`src/rtl/spi_cs_demux_if.sv`:
```
// ---------------------------------------------------------------------------
// spi_cs_demux_if
//   Bundles the upstream SPI master pins and the downstream chip-select /
//   status signals of spi_cs_demux.
//
//   Parameters
//     NUM_CH       number of downstream chip selects
//     BITS_PER_CH  SCLK edges per channel slice
//
//   Signals
//     spi_clk     raw SPI SCLK from the master (asynchronous)
//     spi_cs      raw SPI CS from the master, active-low (asynchronous)
//     cs_out      one-hot downstream chip selects
//     ch_idx      index of the currently selected channel
//     bit_cnt     edges counted in the current slice
//     busy        demux is routing a frame
//     ch_done     1-cycle pulse when a slice completes
//     frame_done  1-cycle pulse when the last channel's slice completes
//     abort       1-cycle pulse when CS deasserts mid-slice
//     overrun     sticky flag: SCLK edge arrived after the frame stopped
//
//   Modports
//     slave   the demux itself (consumes pins, drives selects and status)
//     master  the environment (drives pins, observes selects and status)
// ---------------------------------------------------------------------------
interface spi_cs_demux_if #(
    parameter int NUM_CH      = 7,
    parameter int BITS_PER_CH = 96
);
    localparam int CH_W  = ($clog2(NUM_CH) > 1) ? $clog2(NUM_CH) : 1;
    localparam int CNT_W = ($clog2(BITS_PER_CH) > 1) ? $clog2(BITS_PER_CH) : 1;

    logic              spi_clk;
    logic              spi_cs;
    logic [NUM_CH-1:0] cs_out;
    logic [CH_W-1:0]   ch_idx;
    logic [CNT_W-1:0]  bit_cnt;
    logic              busy;
    logic              ch_done;
    logic              frame_done;
    logic              abort;
    logic              overrun;

    modport slave (
        input  spi_clk,
        input  spi_cs,
        output cs_out,
        output ch_idx,
        output bit_cnt,
        output busy,
        output ch_done,
        output frame_done,
        output abort,
        output overrun
    );

    modport master (
        output spi_clk,
        output spi_cs,
        input  cs_out,
        input  ch_idx,
        input  bit_cnt,
        input  busy,
        input  ch_done,
        input  frame_done,
        input  abort,
        input  overrun
    );
endinterface

```
`src/rtl/spi_cs_demux.sv`:
```
// ---------------------------------------------------------------------------
// spi_cs_demux
//   SPI chip-select demultiplexer. While the master holds CS low, SCLK edges
//   are counted and every BITS_PER_CH edges the downstream chip select
//   advances to the next of NUM_CH channels. After the last channel the
//   demux either stops (overrun flags further edges) or wraps to channel 0.
//   All logic runs on sys_clk; the SPI pins are synchronised first.
//
//   Ports
//     sys_clk   system clock, rising edge
//     sys_rst   asynchronous active-high reset
//     bus       spi_cs_demux_if.slave
//                 in : spi_clk, spi_cs (raw, asynchronous, CS active-low)
//                 out: cs_out, ch_idx, bit_cnt, busy, ch_done, frame_done,
//                      abort, overrun
//
//   Pin-to-state latency is SYNC_STAGES+1 sys_clk cycles. SCLK must run
//   slower than sys_clk/(2*(SYNC_STAGES+1)).
// ---------------------------------------------------------------------------
module spi_cs_demux #(
    parameter int NUM_CH      = 7,
    parameter int BITS_PER_CH = 96,
    parameter int SYNC_STAGES = 2,
    parameter int SAMPLE_EDGE = 0,   // 0: count rising SCLK, 1: count falling
    parameter int WRAP_MODE   = 0,   // 0: stop after last channel, 1: wrap
    parameter int OUT_ACT_LOW = 0    // 0: cs_out active-high, 1: active-low
) (
    input  logic          sys_clk,
    input  logic          sys_rst,
    spi_cs_demux_if.slave bus
);
    localparam int CH_W  = ($clog2(NUM_CH) > 1) ? $clog2(NUM_CH) : 1;
    localparam int CNT_W = ($clog2(BITS_PER_CH) > 1) ? $clog2(BITS_PER_CH) : 1;

    localparam logic [CH_W-1:0]  LAST_CH  = CH_W'(NUM_CH - 1);
    localparam logic [CNT_W-1:0] LAST_BIT = CNT_W'(BITS_PER_CH - 1);

    typedef enum logic [1:0] {
        ST_IDLE    = 2'd0,
        ST_ACTIVE  = 2'd1,
        ST_STOPPED = 2'd2
    } state_t;

    // -----------------------------------------------------------------------
    // Pin synchronisers and SCLK edge detect
    // -----------------------------------------------------------------------
    logic [SYNC_STAGES-1:0] sclk_sync;
    logic [SYNC_STAGES-1:0] cs_sync;
    logic                   sclk_d;
    logic                   sclk_s;
    logic                   cs_s;
    logic                   sclk_evt;

    // NOTE: CS flops reset to 1 (deasserted) so leaving reset never looks
    // like a frame start; SCLK flops and the edge register reset to the same
    // level so no phantom edge is seen either.
    always_ff @(posedge sys_clk or posedge sys_rst) begin
        if (sys_rst) begin
            sclk_sync <= '0;
            cs_sync   <= '1;
            sclk_d    <= 1'b0;
        end else begin
            // NOTE: non-blocking assignments so every flop samples the
            // pre-edge value of its neighbour; blocking here would collapse
            // the synchroniser chain into a single stage.
            sclk_sync <= {sclk_sync[SYNC_STAGES-2:0], bus.spi_clk};
            cs_sync   <= {cs_sync[SYNC_STAGES-2:0], bus.spi_cs};
            sclk_d    <= sclk_s;
        end
    end

    assign sclk_s   = sclk_sync[SYNC_STAGES-1];
    assign cs_s     = cs_sync[SYNC_STAGES-1];
    assign sclk_evt = (SAMPLE_EDGE != 0) ? (sclk_d & ~sclk_s) : (sclk_s & ~sclk_d);

    // -----------------------------------------------------------------------
    // Control FSM
    // -----------------------------------------------------------------------
    state_t           state,        state_n;
    logic [CH_W-1:0]  ch_q,         ch_n;
    logic [CNT_W-1:0] bit_q,        bit_n;
    logic             ch_done_q,    ch_done_n;
    logic             frame_done_q, frame_done_n;
    logic             abort_q,      abort_n;
    logic             overrun_q,    overrun_n;

    always_ff @(posedge sys_clk or posedge sys_rst) begin
        if (sys_rst) begin
            state        <= ST_IDLE;
            ch_q         <= '0;
            bit_q        <= '0;
            ch_done_q    <= 1'b0;
            frame_done_q <= 1'b0;
            abort_q      <= 1'b0;
            overrun_q    <= 1'b0;
        end else begin
            state        <= state_n;
            ch_q         <= ch_n;
            bit_q        <= bit_n;
            ch_done_q    <= ch_done_n;
            frame_done_q <= frame_done_n;
            abort_q      <= abort_n;
            overrun_q    <= overrun_n;
        end
    end

    always_comb begin
        // NOTE: every output of this block gets a default up front so no
        // path through the case leaves one unassigned (which would infer a
        // latch). Pulses default to 0, state and counters default to hold.
        state_n      = state;
        ch_n         = ch_q;
        bit_n        = bit_q;
        ch_done_n    = 1'b0;
        frame_done_n = 1'b0;
        abort_n      = 1'b0;
        overrun_n    = overrun_q;

        if (cs_s) begin
            // CS deassert overrides everything, including a coincident edge.
            state_n   = ST_IDLE;
            ch_n      = '0;
            bit_n     = '0;
            overrun_n = 1'b0;
            abort_n   = (state == ST_ACTIVE) && (bit_q != '0);
        end else begin
            case (state)
                ST_IDLE: begin
                    state_n = ST_ACTIVE;
                    ch_n    = '0;
                    bit_n   = '0;
                end

                ST_ACTIVE: begin
                    if (sclk_evt) begin
                        if (bit_q != LAST_BIT) begin
                            bit_n = bit_q + CNT_W'(1);
                        end else begin
                            bit_n     = '0;
                            ch_done_n = 1'b1;
                            if (ch_q != LAST_CH) begin
                                ch_n = ch_q + CH_W'(1);
                            end else begin
                                frame_done_n = 1'b1;
                                if (WRAP_MODE != 0) begin
                                    ch_n = '0;
                                end else begin
                                    // ch_idx stays on the last channel while stopped.
                                    state_n = ST_STOPPED;
                                end
                            end
                        end
                    end
                end

                ST_STOPPED: begin
                    if (sclk_evt) begin
                        overrun_n = 1'b1;
                    end
                end

                default: begin
                    state_n = ST_IDLE;
                end
            endcase
        end
    end

    // -----------------------------------------------------------------------
    // Outputs
    // -----------------------------------------------------------------------
    // The select is decoded straight from the registered channel index, so
    // a channel switch moves the active bit in one cycle with no gap.
    logic [NUM_CH-1:0] sel;

    always_comb begin
        sel = '0;
        if (state == ST_ACTIVE) begin
            sel[ch_q] = 1'b1;
        end
    end

    assign bus.cs_out     = (OUT_ACT_LOW != 0) ? ~sel : sel;
    assign bus.ch_idx     = ch_q;
    assign bus.bit_cnt    = bit_q;
    assign bus.busy       = (state == ST_ACTIVE);
    assign bus.ch_done    = ch_done_q;
    assign bus.frame_done = frame_done_q;
    assign bus.abort      = abort_q;
    assign bus.overrun    = overrun_q;

endmodule
```
`src/flat_wrapper.sv`:
```
// flat-port wrapper written by rule: the top's interface ports become plain ports
module spi_cs_demux_flat 
#(
    parameter int NUM_CH      = 7,
    parameter int BITS_PER_CH = 96,
    parameter int SYNC_STAGES = 2,
    parameter int SAMPLE_EDGE = 0,                                            
    parameter int WRAP_MODE   = 0,                                         
    parameter int OUT_ACT_LOW = 0                                           
)
  (sys_clk, sys_rst, bus_spi_clk, bus_spi_cs, bus_cs_out, bus_ch_idx, bus_bit_cnt, bus_busy, bus_ch_done, bus_frame_done, bus_abort, bus_overrun);
  spi_cs_demux_if #(.NUM_CH(NUM_CH), .BITS_PER_CH(BITS_PER_CH)) bus_i ();
  input  logic sys_clk;
  input  logic sys_rst;
  input wire logic [$bits(bus_i.spi_clk)-1:0] bus_spi_clk;
  input wire logic [$bits(bus_i.spi_cs)-1:0] bus_spi_cs;
  output wire logic [$bits(bus_i.cs_out)-1:0] bus_cs_out;
  output wire logic [$bits(bus_i.ch_idx)-1:0] bus_ch_idx;
  output wire logic [$bits(bus_i.bit_cnt)-1:0] bus_bit_cnt;
  output wire logic [$bits(bus_i.busy)-1:0] bus_busy;
  output wire logic [$bits(bus_i.ch_done)-1:0] bus_ch_done;
  output wire logic [$bits(bus_i.frame_done)-1:0] bus_frame_done;
  output wire logic [$bits(bus_i.abort)-1:0] bus_abort;
  output wire logic [$bits(bus_i.overrun)-1:0] bus_overrun;
  assign bus_i.spi_clk = bus_spi_clk;
  assign bus_i.spi_cs = bus_spi_cs;
  assign bus_cs_out = bus_i.cs_out;
  assign bus_ch_idx = bus_i.ch_idx;
  assign bus_bit_cnt = bus_i.bit_cnt;
  assign bus_busy = bus_i.busy;
  assign bus_ch_done = bus_i.ch_done;
  assign bus_frame_done = bus_i.frame_done;
  assign bus_abort = bus_i.abort;
  assign bus_overrun = bus_i.overrun;
  spi_cs_demux #(.NUM_CH(NUM_CH), .BITS_PER_CH(BITS_PER_CH), .SYNC_STAGES(SYNC_STAGES), .SAMPLE_EDGE(SAMPLE_EDGE), .WRAP_MODE(WRAP_MODE), .OUT_ACT_LOW(OUT_ACT_LOW)) u_core (.sys_clk(sys_clk), .sys_rst(sys_rst), .bus(bus_i));
endmodule
```
`config.mk`:
```
export PLATFORM = asap7
export DESIGN_NAME = spi_cs_demux_flat
export DESIGN_NICKNAME = d
export VERILOG_FILES = /design/src/rtl/spi_cs_demux_if.sv /design/src/rtl/spi_cs_demux.sv /design/src/flat_wrapper.sv
export SDC_FILE = /design/constraint.sdc
export NUM_CORES = 1
export LEC_CHECK = 0
export ABC_AREA = 1
export BUFFER_PORTS_ARGS = -buffer_cell BUFx2_ASAP7_75t_R
export CAP_MARGIN = 10
export CORE_ASPECT_RATIO = 1.5
export CORE_MARGIN = 1.5
export CORE_UTILIZATION = 50
export CORNER = BC
export CTS_BUF_LIST = BUFx4_ASAP7_75t_R BUFx8_ASAP7_75t_R BUFx16f_ASAP7_75t_R
export CTS_CLUSTER_DIAMETER = 40
export DETAILED_ROUTE_END_ITERATION = 10
export PLACE_DENSITY = 0.76
export SLEW_MARGIN = 20
export SYNTH_ARGS = -nofsm -noshare
export SYNTH_HDL_FRONTEND = slang
export SYNTH_SLANG_ARGS = --single-unit
export TNS_END_PERCENT = 20
```
`constraint.sdc`:
```
# times in ps, capacitances in fF
create_clock -name sys_clk -period 185 [get_ports sys_clk]
set_clock_uncertainty 15 [all_clocks]
set_input_delay 9.25 -clock sys_clk [delete_from_list [all_inputs] [get_ports sys_clk]]
set_output_delay 9.25 -clock sys_clk [all_outputs]
set_load 1 [all_outputs]
```
==> impl_metrics.csv, run 1 <==
group,metric,value,unit
drt,routedWlPerCell,1.300,µm
final_layout,nets,236,
drt,drt_iter0_drc,10,
final_layout,drive_gt1_frac,0.4502,
final_layout,antennaDiodeCount,0,
power_and_ir_drop,power.static_leakage,15.52,nW
drt,wl_m4,34,µm
floorplanning,io-pin-count,26,
place,place_hpwl,295.5,µm
worst_setup_path,path_class,"flip-flop to output port",
logic_synthesis,ys_types,28,
timing,finalSetupViolCount,0,
timing,maxSlewViolCount,0,
drt,drtPass1Iterations,2,
place,place_inst,253,
final_layout,area_growth,40.13,%
logic_synthesis,yosys_warnings,1,
grt,grt.overflow.total,0,
power_and_ir_drop,ir_drop,7059,µV
worst_setup_path,required,161,ps
logic_synthesis,synth_top_area_cell,"DFFASRHQNx1",
clock_tree,numCtsBuffers,3,
final_layout,multi_input_area,10.15,µm²
worst_setup_path,path_buf_inv,3,
place,place_ws,-9.174,ps
logic_synthesis,syn_area_per_cell,0.1391,µm²
clock_tree,cts_tree,"done",
place,io_buffers,25,
worst_setup_path,worstPathMaxFanout,3,
clock_tree,clock_path_buffers,2,
drt,vias,1474,
final_layout,num-fill-cells,212,
timing,worst_slew_pin_slew,54.60,ps
drt,route.detailed.drc,0,
timing,setup_ws,0.6366,ps
timing,min_period,184.4,ps
place,place_area,25.12,µm²
drt,m3_length,214,µm
timing,rsz0062_at_grt,"true",
worst_setup_path,arrival,160,ps
clock_tree,clk_root_buffer_cell,"BUFx4",
final_layout,fin_util,0.7286,
min_path,hold_path_class,"primary input to async pin",
clock_tree,cts.clk_slew.worst_paths,19,ps
power_and_ir_drop,power.density_cell_area,15050,nW/µm²
grt,grt_pass1_vias,1507,
floorplanning,die_h,10.78,µm
final_layout,design_area,28.26,µm²
clock_tree,h-tree-depth,1,
timing,holdWs,4.723,ps
timing,fin_crit_sh,0.9966,
drt,ant_nets,0,
logic_synthesis,syn-cell-area,20.16,µm²
timing,tns,0,ps
worst_setup_path,cp_top_family,"flip-flops",
final_layout,ff_latch_area,7.961,µm²
logic_synthesis,yosys-top-cells-area,"DFFASRHQNx1 39%, NAND2x1 6.9%, OAI21x1 5.8%",
floorplanning,initial_core_util,0.5199,
power_and_ir_drop,finalPower,0.4252,mW
worst_setup_path,worst_path_max_delay_cell,"DFFASRHQNx1",
worst_setup_path,cpPeakStageDelay,45,ps
place,gp_congestion,0.5329,
floorplanning,dieArea,88.22,µm²
worst_setup_path,path_cells,"BUFx3 -> INVx4 -> AND3x1 -> AND3x1 -> BUFx3",
grt,grt_pass1_wl,638,µm
grt,grtUsageTotal,0.05429,
logic_synthesis,synth_seq_cells,21,
floorplanning,chipWidth,8.185,µm
final_layout,instances_no_fill,287,
clock_tree,clk-insertion-delay-late,40,ps
timing,clock.fmax,5424,MHz
logic_synthesis,synth_top_area_share,0.3948,
floorplanning,num_rows,28,
worst_setup_path,cp-start-kind,"flip-flop",
clock_tree,cts_sinks,21,
timing,slew_headroom,0.8294,
logic_synthesis,synth-seq-area-share,0.3948,
drt,wl_m2,116,µm
flow_run,cap_violations,0,
logic_synthesis,syn-instance-count,145,
grt,grt_start_max_net_pins,14,
floorplanning,core,38.78,µm²
timing,finalHoldViolCount,0,
drt,drt_wl_total,373,µm
outcome,status,"complete, no violations",
drt,avgViaCountPerCell,5.136,
worst_setup_path,end_kind,"output port",
layout by cell type, fill, tap and decap left out:
| cell type | count |
|---|---|
| AND2x2 | 6 |
| DFFASRHQNx1 | 21 |
| AND3x1 | 8 |
| OA21x2 | 2 |
| OAI21x1 | 10 |
| NOR2x2 | 5 |
| BUFx6f | 4 |
| OR5x1 | 1 |
| INVx3 | 2 |
| AO21x1 | 4 |
| NAND2x2 | 3 |
| BUFx3 | 30 |
| BUFx4 | 3 |
| BUFx2 | 35 |
| AOI21x1 | 5 |
| NAND3x2 | 2 |
| AND2x4 | 1 |
| NOR2x1 | 11 |
| INVx2 | 5 |
| TIEHIx1 | 21 |
| XOR2x2 | 2 |
| NAND2x1 | 16 |
| AO32x1 | 1 |
| NOR3x1 | 6 |
| INVx4 | 4 |
| NAND3x1 | 4 |
| INVx1 | 17 |
| AND4x1 | 2 |
timing repair:
action	in CTS	in global routing
endpoints found under the hold margin	23	0
setup endpoints to repair	14	11
gates resized for setup	3	5
pin swaps	3	5
setup buffers	7	9
hold buffers	14	0
cells in the mapped netlist (all sizes together):
master	number
AOI21	5
INV	27
XOR2	2
AND2	7
AO32	1
NOR2	16
OAI21	10
NAND2	19
BUF	7
AND3	8
DFFASRHQN	21
AND4	2
TIEHI	1
OA21	2
OR5	1
NOR3	6
AO21	4
NAND3	6
power by group:
| group | internal (mW) | switching, mW |
|---|---|---|
| Combinational | 0.0906 | 0.101 |
| Clock | 0.0426 | 0.0584 |
| Sequential | 0.124 | 0.00799 |
tightest hold or removal path, stage by stage:
cell   delay (ps)
BUFx2          11
BUFx2          12
BUFx2          12
BUFx2          12
INVx1           6
BUFx3          21
flip-flops by register name, summed over array words and instances (netlist names):
name	cells
u_core.sclk_sync	2
u_core.bus.bit_cnt	7
u_core.state	2
u_core.bus.overrun	1
u_core.sclk_d	1
u_core.bus.frame_done	1
u_core.bus.abort	1
u_core.cs_sync	2
u_core.bus.ch_done	1
u_core.bus.ch_idx	3
cell families (layout without fill, tap and decap cells):
logic type             count (synthesis)  after routing  share of synthesized area
AO/OA/AOI/OAI                         22             22                     0.1200
XOR/XNOR                               2              2                    0.01591
buffers and inverters                 34            100                     0.1056
flip-flops                            21             21                     0.3948
other                                  1             21                   0.002169
AND/OR/NAND/NOR                       65             65                     0.3615
layout make-up:
type / instances / area share
multi-input combinational: 89 / 0.3591
sequential: 21 / 0.2817
timing repair buffer: 69 / 0.2038
tap: 56 / 0.05779
inverter: 27 / 0.05108
tie: 21 / 0.03251
clock buffer: 3 / 0.01084
clock inverter: 1 / 0.003096
worst paths after layout:
kind / cells after the start / slack, ps / start / to
worst max register to register: 9 / 5 / u_core.cs_sync[1] / u_core.bus.bit_cnt[6]
max in group asynchronous: 6 / 124 / sys_rst / u_core.cs_sync[1]
worst max-delay path: 5 / 0.6 / u_core.state[0] / bus_cs_out[1]
min in group sys_clk: 6 / 11 / bus_spi_clk / u_core.sclk_sync[0]
worst min register to register: 1 / 17 / u_core.sclk_sync[0] / u_core.sclk_sync[1]
worst min-delay path: 6 / 5 / sys_rst / u_core.sclk_sync[0]
layer usage:
metal	global-route usage	share of wire	up-vias
M1	-	-	599
M2	0.09892	0.31	791
M3	0.1286	0.57	72
M4	0.01892	0.091	12
M5	0.01416	0.021	0
M6	0	0	0
M7	0	0	-
Note: power is estimated with default switching activity, not from simulation.
==> run 2, diff against run 1 <==
--- a/config.mk
+++ b/config.mk
@@ -8,7 +8,7 @@
 export ABC_AREA = 1
 export BUFFER_PORTS_ARGS = -buffer_cell BUFx2_ASAP7_75t_R
 export CAP_MARGIN = 10
-export CORE_ASPECT_RATIO = 1.5
+export CORE_ASPECT_RATIO = 0.6
 export CORE_MARGIN = 1.5
 export CORE_UTILIZATION = 50
 export CORNER = BC
==> run 2 against run 1 <==
  * The run now ends with setup timing unresolved
  * Flip-flop and latch count unchanged
  * Critical path depth down 1
  * Clock-buffer cell count up 1
  * Combinational power is 4% lower
  * Register-to-register slack lost 6 ps
  * Clock power hardly changed
  * Highest routed layer unchanged
  * Global-route usage rose by 0.48 points
  * Sequential power increased by 3%
  * Fmax down 2.0%
  * Via count rose by 2.6%
  * Sequential share of layout area up 0.95 points
==> impl_metrics.csv, run 2 (same netlist as run 1, synthesis figures left out) <==
group,metric,value,unit
outcome,status,"finished with violations",
outcome,violations,"setup timing",
timing,fin_crit_sh,1.017,
timing,finalSetupViolCount,10,
timing,min_period,188.2,ps
timing,maxSlewViolCount,0,
final_layout,design_area,27.34,µm²
final_layout,mostFrequentLayoutCells,"34 x BUFx2, 22 x BUFx3, 21 x DFFASRHQNx1, 21 x TIEHIx1, 17 x INVx1",
power_and_ir_drop,power.density_cell_area,15530,nW/µm²
drt,drt_iter0_drc,14,
floorplanning,chipWidth,11.20,µm
final_layout,antennaDiodeCount,0,
floorplanning,die_h,7.919,µm
drt,drtPass1Iterations,2,
worst_setup_path,r2r_cells,7,
place,gp_congestion,0.5629,
worst_setup_path,end_kind,"output port",
drt,avgViaCountPerCell,5.838,
clock_tree,clk-insertion-delay-late,39,ps
grt,grtUsageTotal,0.05905,
power_and_ir_drop,p_seq_frac,0.320,
min_path,hold_path_class,"primary input to async pin",
floorplanning,core,37.43,µm²
floorplanning,num_rows,17,
worst_setup_path,r2r_start,"u_core.cs_sync[1]",
timing,holdWs,5.782,ps
final_layout,fin_util,0.7304,
drt,routedWlPerCell,1.552,µm
final_layout,largest_reg_flops,7,
timing,finalHoldViolCount,0,
timing,rsz0062_at_grt,"true",
worst_setup_path,regToRegEndpoint,"u_core.bus.bit_cnt[2]",
worst_setup_path,cpPeakStageDelay,53,ps
place,place_hpwl,324.8,µm
final_layout,drive_gt1_frac,0.4356,
power_and_ir_drop,clkPwrFrac,0.243,
clock_tree,clock_path_buffers,2,
grt,grt_pass1_vias,1430,
worst_setup_path,reg2reg_setup_slack,-1,ps
power_and_ir_drop,p_switching,0.1616,mW
clock_tree,cts.clk_slew.worst_paths,18,ps
grt,grt_start_max_net_pins,21,
flow_run,cap_violations,0,
timing,tns,-13.65,ps
clock_tree,h-tree-depth,1,
clock_tree,cts_tree,"done",
clock_tree,cts_sinks,21,
final_layout,layout_commonest_cell,"BUFx2",
grt,grt_pass1_wl,665,µm
worst_setup_path,worstPathMaxFanout,6,
floorplanning,initial_core_util,0.5388,
timing,setup_ws,-3.194,ps
drt,vias,1512,
power_and_ir_drop,power.static_leakage,15.38,nW
drt,ant_nets,0,
place,place_area,24.48,µm²
worst_setup_path,arrival,164,ps
floorplanning,dieArea,88.68,µm²
power_and_ir_drop,ir_drop,4412,µV
worst_setup_path,path_class,"flip-flop to output port",
place,place_ws,-6.050,ps
drt,drt_wl_total,402,µm
worst_setup_path,path_cells,"BUFx3 -> AND2x4 -> AND3x1 -> BUFx2",
drt,route.detailed.drc,0,
final_layout,area_growth,35.58,%
timing,clock.fmax,5314,MHz
power_and_ir_drop,swShare,0.3808,
timing,worst_slew_pin_slew,124.5,ps
place,io_buffers,25,
timing,slew_headroom,0.6110,
power_and_ir_drop,p_int,0.2628,mW
clock_tree,clk_root_buffer_cell,"BUFx4",
clock_tree,numCtsBuffers,3,
worst_setup_path,worst_path_max_delay_cell,"DFFASRHQNx1",
final_layout,nets,230,
worst_setup_path,required,161,ps
grt,grt.overflow.total,0,
floorplanning,io-pin-count,26,
worst_setup_path,cp-start-kind,"flip-flop",
power_and_ir_drop,combinationalPowerShare,0.437,
==> run 2: area by class of cell <==
class | instances | area (µm²)
Multi-Input combinational cell | 89 | 10.21
Fill cell | 186 | 10.09
Sequential cell | 21 | 7.961
Timing Repair Buffer | 63 | 5.424
Inverter | 27 | 1.429
Tap cell | 34 | 0.9914
Tie cell | 21 | 0.9185
Clock buffer | 4 | 0.4082
==> run 2: per-stage QoR <==
stage                     instances  power (mW)
final                           259      0.4244
after detailed placement        231      0.2904
after floorplan                 165      0.2525
after global placement          231      0.2878
after global routing            259      0.4373
after CTS                       251      0.4129
==> run 2: metal layers <==
metal | GRT usage | routed length (µm)
M4 | 0.02235 | 34
M2 | 0.1262 | 146
M7 | 0 | 0
M6 | 0 | 0
M3 | 0.1279 | 210
M5 | 0.008458 | 10
==> run 2: power groups by stage <==
stage               clock network (mW)  logic, mW  registers, mW
detailed placement                   0      0.147          0.143
finish                           0.103      0.185          0.136
global placement                     0      0.145          0.143
global route                     0.108      0.192          0.136
CTS                              0.105      0.172          0.136
floorplan                            0      0.115          0.137
==> run 2: timing repair <==
| item | 4_1_cts | 5_1_grt |
|---|---|---|
| setup buffers | 4 | 8 |
| endpoints found under the setup margin | 14 | 13 |
| resized for setup | 6 | 3 |
| hold buffers | 12 | 0 |
| endpoints found under the hold margin | 21 | 0 |
| pin swaps | 2 | 4 |
==> run 2: critical path, delay by kind of cell, from the launching register on <==
| family | cells | cell delay [ps] |
|---|---|---|
| flops | 1 | 53 |
| buf+inv | 2 | 38 |
| simple gates | 2 | 33 |
==> run 2: worst max path at each step <==
stage	depth (start not counted)	start	slack [ps]	end
detailed placement	8	u_core.cs_sync[1]	-6	u_core.bus.bit_cnt[6]
CTS	8	u_core.cs_sync[1]	-5	u_core.bus.bit_cnt[6]
global placement	6	u_core.state[1]	-0.8	u_core.bus.bit_cnt[6]
finish	4	u_core.bus.ch_idx[1]	-3	bus_cs_out[0]
floorplan	7	u_core.cs_sync[1]	1	u_core.bus.ch_idx[0]
global route	8	u_core.cs_sync[1]	-7	u_core.bus.bit_cnt[6]
==> run 3, diff against run 2 <==
--- a/config.mk
+++ b/config.mk
@@ -10,12 +10,12 @@
 export CAP_MARGIN = 10
 export CORE_ASPECT_RATIO = 0.6
 export CORE_MARGIN = 1.5
-export CORE_UTILIZATION = 50
+export CORE_UTILIZATION = 37
 export CORNER = BC
 export CTS_BUF_LIST = BUFx4_ASAP7_75t_R BUFx8_ASAP7_75t_R BUFx16f_ASAP7_75t_R
 export CTS_CLUSTER_DIAMETER = 40
 export DETAILED_ROUTE_END_ITERATION = 10
-export PLACE_DENSITY = 0.76
+export SETUP_SLACK_MARGIN = 40.0
 export SLEW_MARGIN = 20
 export SYNTH_ARGS = -nofsm -noshare
 export SYNTH_HDL_FRONTEND = slang
==> run 3 against run 2 <==
  * The flow still finishes with violations (setup timing)
  * Global-route usage is 1.0 points lower
  * Total power is 12% higher
  * Utilization is 14 points lower
  * First-iteration DRC count is 86% higher
  * Final area is 10% higher
  * Worst hold slack worse by 1.8 ps
  * Die area is 23% higher
  * Critical path type unchanged
==> impl_metrics.csv, run 3 (same netlist as run 1, synthesis figures left out) <==
group,metric,value,unit
timing,min_period,187.9,ps
floorplanning,core,51.32,µm²
final_layout,nets,246,
worst_setup_path,arrival,164,ps
grt,grt.overflow.total,0,
place,place_area,24.51,µm²
worst_setup_path,end_kind,"output port",
power_and_ir_drop,p_int,0.2988,mW
final_layout,drive_gt1_frac,0.5311,
final_layout,num-fill-cells,270,
power_and_ir_drop,power.static_leakage,18.57,nW
drt,wl_m4,32,µm
drt,routedWlPerCell,1.559,µm
drt,vias,1557,
timing,finalSetupViolCount,4,
worst_setup_path,required,161,ps
drt,top_layer_used,"M5",
power_and_ir_drop,power.density_cell_area,15830,nW/µm²
place,place_hpwl,319.8,µm
drt,drt_iter0_drc,26,
grt,grt_start_max_net_pins,20,
final_layout,area_growth,49.24,%
timing,slew_headroom,0.6224,
timing,finalHoldViolCount,0,
clock_tree,cts_sinks,21,
clock_tree,cts_tree,"done",
floorplanning,io-pin-count,26,
grt,grt_pass1_vias,1416,
clock_tree,cts.clk_slew.worst_paths,19,ps
power_and_ir_drop,p_switching,0.1776,mW
clock_tree,clk_root_buffer_cell,"BUFx4",
clock_tree,numCtsBuffers,3,
final_layout,antennaDiodeCount,0,
timing,worst_slew_pin_slew,120.8,ps
clock_tree,h-tree-depth,1,
power_and_ir_drop,ir_drop,5816,µV
worst_setup_path,cp-start-kind,"flip-flop",
outcome,status,"finished with violations",
power_and_ir_drop,clkPwrFrac,0.219,
power_and_ir_drop,finalPower,0.4764,mW
grt,grt_pass1_wl,686,µm
final_layout,design_area,30.09,µm²
floorplanning,chipWidth,12.53,µm
timing,fin_crit_sh,1.016,
timing,maxSlewViolCount,0,
flow_run,cap_violations,0,
timing,tns,-7.199,ps
place,place_ws,-10.96,ps
grt,grtUsageTotal,0.04866,
place,gp_congestion,0.5385,
timing,setup_ws,-2.940,ps
clock_tree,clock_path_buffers,2,
final_layout,mostFrequentLayoutCells,"45 x BUFx3, 21 x DFFASRHQNx1, 21 x TIEHIx1",
power_and_ir_drop,combinationalPowerShare,0.500,
final_layout,layout_commonest_cell,"BUFx3",
floorplanning,initial_core_util,0.3929,
timing,clock.fmax,5321,MHz
drt,ant_nets,0,
drt,wl_m2,180,µm
drt,avgViaCountPerCell,5.541,
place,io_buffers,25,
worst_setup_path,path_class,"flip-flop to output port",
power_and_ir_drop,swShare,0.3728,
outcome,violations,"setup timing",
power_and_ir_drop,p_seq_frac,0.281,
drt,m3_length,218,µm
drt,drtPass1Iterations,4,
floorplanning,die_h,8.718,µm
timing,rsz0062_at_grt,"true",
drt,route.detailed.drc,0,
drt,drt_wl_total,438,µm
clock_tree,clk-insertion-delay-late,40,ps
worst_setup_path,worstPathMaxFanout,5,
final_layout,largest_reg_flops,7,
floorplanning,dieArea,109.2,µm²
min_path,hold_path_class,"primary input to async pin",
floorplanning,num_rows,20,
-- run 3: final timing paths --
check | startpoint | endpoint | slack (ps) | cells after the start
worst max-delay path | u_core.bus.ch_idx[0] | bus_cs_out[1] | -3 | 4
worst min-delay path | sys_rst | u_core.sclk_sync[0] | 4 | 4
worst max register to register | u_core.state[0] | u_core.bus.bit_cnt[5] | 5 | 8
worst min register to register | u_core.cs_sync[0] | u_core.cs_sync[1] | 16 | 1
max in group asynchronous | sys_rst | u_core.state[1] | 96 | 5
min in group sys_clk | bus_spi_clk | u_core.sclk_sync[0] | 12 | 6
-- run 3: cell type report --
class | instances | area [µm²] | area share
multi-input cells | 89 | 10.61 | 0.3527
flip-flops and latches | 21 | 7.961 | 0.2645
repair buffers | 79 | 7.436 | 0.2471
inverters | 27 | 1.589 | 0.05281
well taps | 40 | 1.166 | 0.03876
tie cells | 21 | 0.9185 | 0.03052
clock buffers | 4 | 0.4082 | 0.01357
-- run 3: timing repair --
action	4_1_cts	5_1_grt
hold buffers	12	0
hold endpoints to repair	20	0
setup buffers	17	11
setup endpoints to repair	33	33
pin swaps	29	28
resized for setup	41	10
gates cloned	0	1
-- run 3: metal layers --
metal / GRT usage / vias up
M1: - / 619
M2: 0.1197 / 852
M3: 0.09022 / 70
M4: 0.02079 / 16
M5: 0.007584 / 0
M6: 0 / 0
M7: 0 / -
-- run 3: per-stage QoR --
step           hold slack [ps]    util  std cells
2_1_floorplan           -15.72       -        165
3_3_place_gp            -4.496  0.4776        236
3_5_place_dp            -4.508  0.4776        236
4_1_cts                  5.241  0.5585        269
5_1_grt                  7.960  0.5864        281
6_report                 3.971  0.5864        281
-- run 3: power by group through the flow --
stage               sequential, mW  clock [mW]  combinational (mW)
global route                 0.134       0.111               0.247
CTS                          0.134       0.106               0.214
global placement             0.143           0               0.144
floorplan                    0.137           0               0.115
detailed placement           0.143           0               0.146
finish                       0.134       0.104               0.238
-- run 3: critical path: stages (launching register included) --
cell	delay, ps
DFFASRHQNx1	57
INVx2	19
BUFx3	17
AND3x1	17
BUFx3	13
